--- config.mk ---
export PLATFORM = ihp-sg13g2
export DESIGN_NAME = wb_port_arbiter
export DESIGN_NICKNAME = d
export VERILOG_FILES = /design/src/rtl/wb_port_arbiter.sv
export SDC_FILE = /design/constraint.sdc
export NUM_CORES = 1
export LEC_CHECK = 0
export ABC_AREA = 1
export BUFFER_PORTS_ARGS = -buffer_cell sg13g2_buf_4
export CAP_MARGIN = 40
export CORE_ASPECT_RATIO = 1.2
export CORE_MARGIN = 20
export CORE_UTILIZATION = 55
export CTS_BUF_LIST = sg13g2_buf_4 sg13g2_buf_8
export DETAILED_ROUTE_END_ITERATION = 6
export PLACE_DENSITY_LB_ADDON = 0.05
export SKIP_CTS_REPAIR_TIMING = 1
export SLEW_MARGIN = 20
export SYNTH_ARGS = -nofsm -noshare
export SYNTH_HDL_FRONTEND = slang
export SYNTH_SLANG_ARGS = --single-unit
--- constraint.sdc ---
create_clock -name I_CLOCK -period 3.8 [get_ports I_CLOCK]
set_clock_uncertainty 0.2 [all_clocks]
set_input_delay 0.38 -clock I_CLOCK [delete_from_list [all_inputs] [get_ports I_CLOCK]]
set_output_delay 0.38 -clock I_CLOCK [all_outputs]
set_load 0.02 [all_outputs]
--- src/rtl/wb_port_arbiter.sv ---
// Register-file write-port arbiter: the in-order pipeline has priority, and long-latency
// results wait in a small FIFO. Starvation, full-FIFO and same-register (WAW) checks force FIFO drains.
module wb_port_arbiter #(
  parameter int REG_WIDTH    = 32,
  parameter int IDX_WIDTH    = 4,
  parameter int FIFO_DEPTH   = 4,
  parameter int STARVE_LIMIT = 3
) (
  input  logic                        I_CLOCK,
  input  logic                        I_RESET,
  input  logic                        I_LOCK,
  input  logic                        I_PipeValid,
  input  logic [IDX_WIDTH-1:0]        I_PipeRegIdx,
  input  logic [REG_WIDTH-1:0]        I_PipeData,
  output logic                        O_PipeStall,
  input  logic                        I_LLValid,
  input  logic [IDX_WIDTH-1:0]        I_LLRegIdx,
  input  logic [REG_WIDTH-1:0]        I_LLData,
  output logic                        O_LLReady,
  output logic                        O_WriteBackEnable,
  output logic [IDX_WIDTH-1:0]        O_WriteBackRegIdx,
  output logic [REG_WIDTH-1:0]        O_WriteBackData,
  output logic [(1<<IDX_WIDTH)-1:0]   O_PendingMask,
  output logic [$clog2(FIFO_DEPTH):0] O_FifoCount
);
  localparam int PTR_W = $clog2(FIFO_DEPTH);
  localparam int CNT_W = PTR_W + 1;
  localparam int SW    = $clog2(STARVE_LIMIT + 1);
  localparam logic [CNT_W-1:0] DEPTH_C    = CNT_W'(FIFO_DEPTH);
  localparam logic [SW-1:0]    STARVE_MAX = SW'(STARVE_LIMIT);

  typedef enum logic {S_PIPE, S_DRAIN} stateT;

  logic [IDX_WIDTH-1:0]  fifoIdx  [FIFO_DEPTH];
  logic [REG_WIDTH-1:0]  fifoData [FIFO_DEPTH];
  logic [FIFO_DEPTH-1:0] fifoValid;
  logic [PTR_W-1:0]      wrPtr, rdPtr;
  logic [CNT_W-1:0]      count, countNext;
  logic [SW-1:0]         starveCnt, starveNext;
  stateT                 state;

  logic                  wbEn_p1, wbFromFifo_p1;
  logic [IDX_WIDTH-1:0]  wbIdx_p1;
  logic [REG_WIDTH-1:0]  wbData_p1;

  logic fifoEmpty, fifoFull, llReady, push, wawHit, grantPipe, grantFifo;

  // p0: combinational arbitration on this cycle's requests
  assign fifoEmpty = (count == '0);
  assign fifoFull  = (count == DEPTH_C);
  assign llReady   = I_LOCK & ~I_RESET & ~fifoFull;
  assign push      = I_LLValid & llReady;

  always_comb begin
    wawHit = 1'b0;
    for (int i = 0; i < FIFO_DEPTH; i++)
      if (fifoValid[i] && (fifoIdx[i] == I_PipeRegIdx)) wawHit = 1'b1;
    wawHit = wawHit & I_PipeValid;
  end

  // An older queued write to the same register must retire before the pipeline's.
  always_comb begin
    grantPipe = 1'b0;
    grantFifo = 1'b0;
    if (I_LOCK && !I_RESET) begin
      if (state == S_DRAIN || wawHit) grantFifo = ~fifoEmpty;
      else if (I_PipeValid)           grantPipe = 1'b1;
      else                            grantFifo = ~fifoEmpty;
    end
  end

  always_comb begin
    countNext = count + {{PTR_W{1'b0}}, push} - {{PTR_W{1'b0}}, grantFifo};
    starveNext = starveCnt;
    if (I_LOCK) begin
      if (grantFifo || fifoEmpty) starveNext = '0;
      else if (grantPipe && starveCnt != STARVE_MAX) starveNext = starveCnt + 1'b1;
    end
  end

  // p0 -> p1: FIFO, FSM and write-port output register
  always_ff @(posedge I_CLOCK or posedge I_RESET) begin
    if (I_RESET) begin
      fifoValid     <= '0;
      wrPtr         <= '0;
      rdPtr         <= '0;
      count         <= '0;
      starveCnt     <= '0;
      state         <= S_PIPE;
      wbEn_p1       <= 1'b0;
      wbFromFifo_p1 <= 1'b0;
      wbIdx_p1      <= '0;
      wbData_p1     <= '0;
    end else begin
      if (grantFifo) begin
        fifoValid[rdPtr] <= 1'b0;
        rdPtr            <= rdPtr + 1'b1;
      end
      if (push) begin
        fifoValid[wrPtr] <= 1'b1;
        wrPtr            <= wrPtr + 1'b1;
      end
      count     <= countNext;
      starveCnt <= starveNext;
      if (I_LOCK) begin
        if (state == S_PIPE) begin
          if (starveNext == STARVE_MAX || (fifoFull && I_PipeValid)) state <= S_DRAIN;
        end else if (grantFifo || fifoEmpty) begin
          state <= (countNext == DEPTH_C) ? S_DRAIN : S_PIPE;
        end
      end
      if (grantPipe) begin
        wbEn_p1       <= 1'b1;
        wbFromFifo_p1 <= 1'b0;
        wbIdx_p1      <= I_PipeRegIdx;
        wbData_p1     <= I_PipeData;
      end else if (grantFifo) begin
        wbEn_p1       <= 1'b1;
        wbFromFifo_p1 <= 1'b1;
        wbIdx_p1      <= fifoIdx[rdPtr];
        wbData_p1     <= fifoData[rdPtr];
      end else begin
        wbEn_p1       <= 1'b0;
        wbFromFifo_p1 <= 1'b0;
        wbIdx_p1      <= '0;
        wbData_p1     <= '0;
      end
    end
  end

  always_ff @(posedge I_CLOCK) begin
    if (push) begin
      fifoIdx[wrPtr]  <= I_LLRegIdx;
      fifoData[wrPtr] <= I_LLData;
    end
  end

  // p1: registered write port and dependence mask for decode
  always_comb begin
    O_PendingMask = '0;
    for (int i = 0; i < FIFO_DEPTH; i++)
      if (fifoValid[i]) O_PendingMask[fifoIdx[i]] = 1'b1;
    if (wbEn_p1 && wbFromFifo_p1) O_PendingMask[wbIdx_p1] = 1'b1;
  end

  assign O_PipeStall       = I_PipeValid & I_LOCK & ~I_RESET & ~grantPipe;
  assign O_LLReady         = llReady;
  assign O_WriteBackEnable = wbEn_p1;
  assign O_WriteBackRegIdx = wbIdx_p1;
  assign O_WriteBackData   = wbData_p1;
  assign O_FifoCount       = count;
endmodule

==> results.yml, run 1 <==
worst_setup_path:
  worstSetupPathType: "reg -> reg"
  max_stage_delay_ns: 0.30
  critPathMaxFanout: 8
  cp.arrival_ns: 2.07
  cp.buffers_inverters: 3
  slowest_stage: "dfrbpq_1"
  cp-start-kind: "register"
  path_cells: "xnor2_1 -> nand3_1 -> nor3_2 -> nor2_1 -> nand2_2 -> nand3_1 -> buf_1 -> buf_1 -> buf_1 -> a21o_1 -> o21ai_1"
  cp_top_family: "simple AND/OR/NAND/NOR gates"
  critPathRequiredTime_ns: 3.76
  end_kind: "register"
  cpMostUsedCell: "buf_1"
cts:
  clk_latency_ns: 0.31
  root_buffer: "buf_8"
  cts_tree: "built"
  clk_pin_slew_ns: 0.03
  cts.sinks: 196
  cts_max_level: 5
  cts_buffers: 49
  clock_path_buffers: 3
yosys:
  ys_ff_latch: 196
  syn_inst: 990
  seq_area_frac_synth: 0.575
  synthFlopType: "dfrbpq_1"
  synth.area.top_cells: "dfrbpq_1 (57%), o21ai_1 (8.6%), nand2_1 (7.5%)"
  yosys_warnings: 1
  synth_cell_types: 29
  synth.avg_cell_area_um2: 16.9
  syn-cell-area_um2: 16700
  yosysTopAreaCell: "dfrbpq_1"
  yosys.area.top_type_share: 0.575
sta:
  fin_ws_ns: 1.69
  hold_slack_ns: 0.0514
  period_share: 0.554
  maxSlewHeadroom: 0.858
  period_needed_ns: 2.11
  final-max-slew-violation-count: 0
  clock.fmax_mhz: 475
  drv_fanout: 1
  hold_viol_final: 0
  rsz0062_at_grt: "no"
  setup_viol: 0
  finalSetupTns_ns: 0
  tightest_slew_ns: 0.355
floorplan:
  row_count: 49
  dieArea_um2: 46000
  initial_core_util: 0.568
  dieWidth_um: 199
  coreArea_um2: 29400
  ios: 135
  tap_cells: 0
  die_y_um: 231
pwr:
  vdd_drop_max_uv: 4410
  power-per-cell-area_nw_per_um2: 365
  p_leak_uw: 0.673
route:
  drc: 0
  via_per_inst: 5.92
  first_iter_violations: 465
  ant_nets: 0
  vias: 7891
  wl_mm: 33.9
  firstDrtPassIters: 4
  routedWlPerCell_um: 25.4
placement:
  portBuffers: 134
  dpl.hpwl_mm: 26.3
  preCtsSetupSlack_ns: 1.53
  dp_cells: 1280
  place_congestion: 0.524
grt:
  grt_overflow: 0
  grt_util_all_layers: 0.0967
  antenna_found_initial: 0
  first_global_vias: 8031
  grt_max_degree: 17
  grt_pass1_wl_mm: 52.8
job:
  drv_cap: 0
final_layout:
  syn_to_final_growth_pct: 24.2
  instances_no_fill: 1333
  final_util: 0.706
  nNetsFinal: 1408
  antennaDiodeCount: 0
  layout-drive-gt1-share: 0.158
worst_hold_path:
  hold_class: "in -> reg"
outcome:
  outcome: "finished, violations left"
  violations: "fanout limit"
tightest hold or removal path, stage by stage:
cell	delay [ns]
buf_4	0.06
nand2_1	0.04
nand2_2	0.04
registers in the layout, summed over array words and instances (netlist names), 2 cells and up:
register,count
O_FifoCount,3
O_WriteBackData,32
O_WriteBackRegIdx,4
fifoData,128
fifoIdx,16
fifoValid,4
rdPtr,2
starveCnt,2
wrPtr,2
final cells by class:
| cell class | instances | area [um^2] |
|---|---|---|
| multi-input combinational | 641 | 5920 |
| clock inverter | 4 | 21.8 |
| sequential | 196 | 9600 |
| tie | 144 | 1050 |
| fill | 1403 | 8670 |
| inverter | 80 | 454 |
| clock buffer | 49 | 1160 |
| timing repair buffer | 219 | 2560 |
metrics by stage:
| step | cell area [um^2] | total power (uW) |
|---|---|---|
| after floorplan | 17700 | 5470 |
| after global placement | 19600 | 6030 |
| after detailed placement | 19600 | 6080 |
| after CTS | 20800 | 7600 |
| after global routing | 20800 | 7930 |
| final | 20800 | 7590 |
cells in the final DEF, fill, tap and decap left out, drive strengths merged, types with 17 or more instances in the layout:
cell type  synthesis  routed
a21o              36      36
a21oi             40      40
a22oi             98      98
buf               72     268
dfrbpq           196     196
inv               80      84
nand2            181     181
nand3             43      43
nor2              24      24
nor2b             17      17
nor3              22      22
o21ai            158     158
tiehi              1     144
routing by layer:
| layer | part of all wire | GRT usage | vias up | wire (um) |
|---|---|---|---|---|
| Metal4 | 0.038 | 0.00189 | 2 | 1290 |
| Metal1 | - | - | 4086 | - |
| Metal3 | 0.44 | 0.153 | 192 | 14800 |
| Metal5 | 0.000059 | 0 | - | 2 |
| Metal2 | 0.52 | 0.241 | 3611 | 17700 |
path summary, 6_finish.rpt:
path | startpoint | depth (start not counted) | slack [ns] | to
worst max-delay path | fifoIdx[3][2]$_DFFE_PP_ | 11 | 1.69 | O_WriteBackRegIdx[0]$_DFF_PP0_
worst min-delay path | I_LOCK | 3 | 0.05 | state$_DFFE_PP0P_
worst max register to register | fifoIdx[3][2]$_DFFE_PP_ | 11 | 1.69 | O_WriteBackRegIdx[0]$_DFF_PP0_
worst min register to register | wrPtr[0]$_DFFE_PP0P_ | 1 | 0.09 | wrPtr[0]$_DFFE_PP0P_
max in group asynchronous | I_RESET | 5 | 2.46 | O_WriteBackData[20]$_DFF_PP0_
min in group asynchronous | I_RESET | 2 | 0.17 | state$_DFFE_PP0P_
Yosys cell counts, drive strengths merged, types with 2 or more instances:
cell      n
a21o     36
a21oi    40
a22oi    98
buf      72
dfrbpq  196
inv      80
nand2   181
nand3    43
nand3b    2
nand4     4
nor2     24
nor2b    17
nor3     22
o21ai   158
xnor2     9
xor2      5
where the power goes:
group          internal, uW  switching (uW)  total (uW)
Sequential             3970             363        4330
Clock                   948             566        1510
Combinational           715            1030        1740
Total                  5630            1960        7590
kinds of logic after synthesis:
family | Yosys count | synth area share
AOI/OAI and AO/OA | 332 | 0.199
and+or+nand+nor | 295 | 0.143
xor gates and xnor gates | 14 | 0.0122
DFF | 196 | 0.575
buffers and inverters | 152 | 0.0707
other | 1 | 0.000434
Note: power is estimated with default switching activity, not from simulation.
==> run 2, diff against run 1 <==
Settings changed: CORE_UTILIZATION 55 to 53.
Clock period 3.8 ns to 1.7 ns, I/O delays scaled along.
==> results.yml, run 2 (same netlist as run 1, synthesis figures left out) <==
cts:
  cts_max_level: 5
  cts_tree: "built"
  clk_latency_ns: 0.31
  clk_pin_slew_ns: 0.03
  cts.sinks: 196
  cts_buffers: 49
  root_buffer: "buf_8"
  clock_path_buffers: 3
final_layout:
  antennaDiodeCount: 0
  nNetsFinal: 1538
  layout-drive-gt1-share: 0.200
  regMostFlops: "fifoData"
  syn_to_final_growth_pct: 37.0
  mostFrequentLayoutCell: "dfrbpq_1"
  largest_reg_flops: 128
  layout_common_cells: "dfrbpq_1 (194), nand2_1 (170), o21ai_1 (158)"
placement:
  portBuffers: 134
  place_congestion: 0.565
  dpl.hpwl_mm: 28.0
  preCtsSetupSlack_ns: -0.0479
pwr:
  intPower_uw: 12900
  vdd_drop_max_uv: 15400
  p_sw_uw: 4600
  comb_power_share: 0.259
  power-per-cell-area_nw_per_um2: 766
  p_leak_uw: 0.649
  power_frac_clock: 0.194
  seqPwrFrac: 0.546
  swShare: 0.262
sta:
  drv_fanout: 1
  rsz0062_at_grt: "yes"
  setup_viol: 1
  final-max-slew-violation-count: 0
  maxSlewHeadroom: 0.889
  hold_viol_final: 0
  finalSetupTns_ns: -0.0136
  period_needed_ns: 1.71
  period_share: 1.01
  fin_ws_ns: -0.0136
  clock.fmax_mhz: 584
  tightest_slew_ns: 0.279
floorplan:
  dieWidth_um: 202
  tap_cells: 0
  initial_core_util: 0.547
  row_count: 50
  dieArea_um2: 47400
  die_y_um: 235
  coreArea_um2: 30600
  ios: 135
worst_setup_path:
  cp.buffers_inverters: 2
  worstSetupPathType: "reg -> reg"
  slowest_stage: "dfrbpq_2"
  max_stage_delay_ns: 0.21
  critPathRequiredTime_ns: 1.69
  cp_top_family: "simple AND/OR/NAND/NOR gates"
  path_cells: "inv_1 -> o21ai_1 -> nor3_2 -> nor2_2 -> nand2_2 -> nand4_1 -> buf_1 -> xnor2_1 -> nand2_2 -> nand2_2 -> nand2_2 -> nand2_2 -> nand2_2 -> nand2_2 -> nand2_2 -> nand2_2"
  cp.arrival_ns: 1.70
  end_kind: "register"
  critPathMaxFanout: 5
  cpMostUsedCell: "nand2_2"
  cp-start-kind: "register"
route:
  wl_metal2_mm: 19.9
  via_per_inst: 5.78
  drc: 0
  metal4_length_mm: 1.74
  routedWlPerCell_um: 25.5
  metal3_length_mm: 15.7
  first_iter_violations: 461
  firstDrtPassIters: 4
  wl_mm: 37.4
  vias: 8462
  ant_nets: 0
grt:
  grt_max_degree: 17
  grt_pass1_wl_mm: 55.5
  grt_overflow: 0
  first_global_vias: 8260
  antenna_found_initial: 0
  grt_util_all_layers: 0.101
job:
  drv_cap: 0
worst_hold_path:
  hold_class: "in -> async"
outcome:
  violations: "fanout limit, setup timing"
  outcome: "finished, violations left"
run 2: metrics by stage:
step	utilization	total power (uW)	hold WS, ns	cell area, um^2	cells
after floorplan	-	12200	0.0602	17700	1133
after global placement	0.664	13800	0.0716	20300	1333
after detailed placement	0.664	13900	0.0804	20300	1333
after CTS	0.703	17300	-0.175	21500	1386
after global routing	0.749	18300	0.0224	22900	1463
final	0.749	17500	0.0352	22900	1463
run 2: cell type report:
type | count | area, um^2
fillers | 1373 | 7680
clock inverters | 4 | 21.8
multi-input cells | 641 | 6050
repair buffers | 349 | 4560
flip-flops and latches | 196 | 9610
clock buffers | 49 | 1160
tie cells | 144 | 1050
inverters | 80 | 454
run 2: power groups by stage:
stage,clock (uW),sequential (uW),combinational (uW)
2_1_floorplan,0,9510,2710
3_3_place_gp,0,9570,4180
3_5_place_dp,0,9600,4280
4_1_cts,3420,9560,4300
5_1_grt,3620,9690,5020
6_report,3410,9570,4540
run 2: path summary, 6_finish.rpt:
path                                      startpoint                       endpoint  slack [ns]  depth (start not counted)
max                          fifoIdx[3][1]$_DFFE_PP_              state$_DFFE_PP0P_       -0.01                         16
min                                          I_RESET         starveCnt[1]$_DFF_PP0_        0.04                          2
max reg2reg                  fifoIdx[3][1]$_DFFE_PP_              state$_DFFE_PP0P_       -0.01                         16
min reg2reg                fifoData[2][10]$_DFFE_PP_      fifoData[2][10]$_DFFE_PP_        0.09                          2
max in group asynchronous                    I_RESET  O_WriteBackData[15]$_DFF_PP0_        0.94                          4
min in group I_CLOCK                         I_RESET           wrPtr[0]$_DFFE_PP0P_        0.04                          5
run 2: layer usage:
metal   GRT usage  share of wire  up-vias
Metal1          -              -     4365
Metal2      0.254           0.53     3810
Metal3      0.159           0.42      283
Metal4    0.00226          0.046        4
Metal5          0       0.000080        -
run 2: worst reg2reg max path, stage delays in order (launching register included):
cell and delay, ns:
dfrbpq_2 0.21, inv_1 0.12, o21ai_1 0.11, nor3_2 0.12, nor2_2 0.05, nand2_2 0.05
nand4_1 0.12, buf_1 0.11, xnor2_1 0.13, nand2_2 0.09, nand2_2 0.04, nand2_2 0.05
nand2_2 0.04, nand2_2 0.05, nand2_2 0.03, nand2_2 0.05, nand2_2 0.03
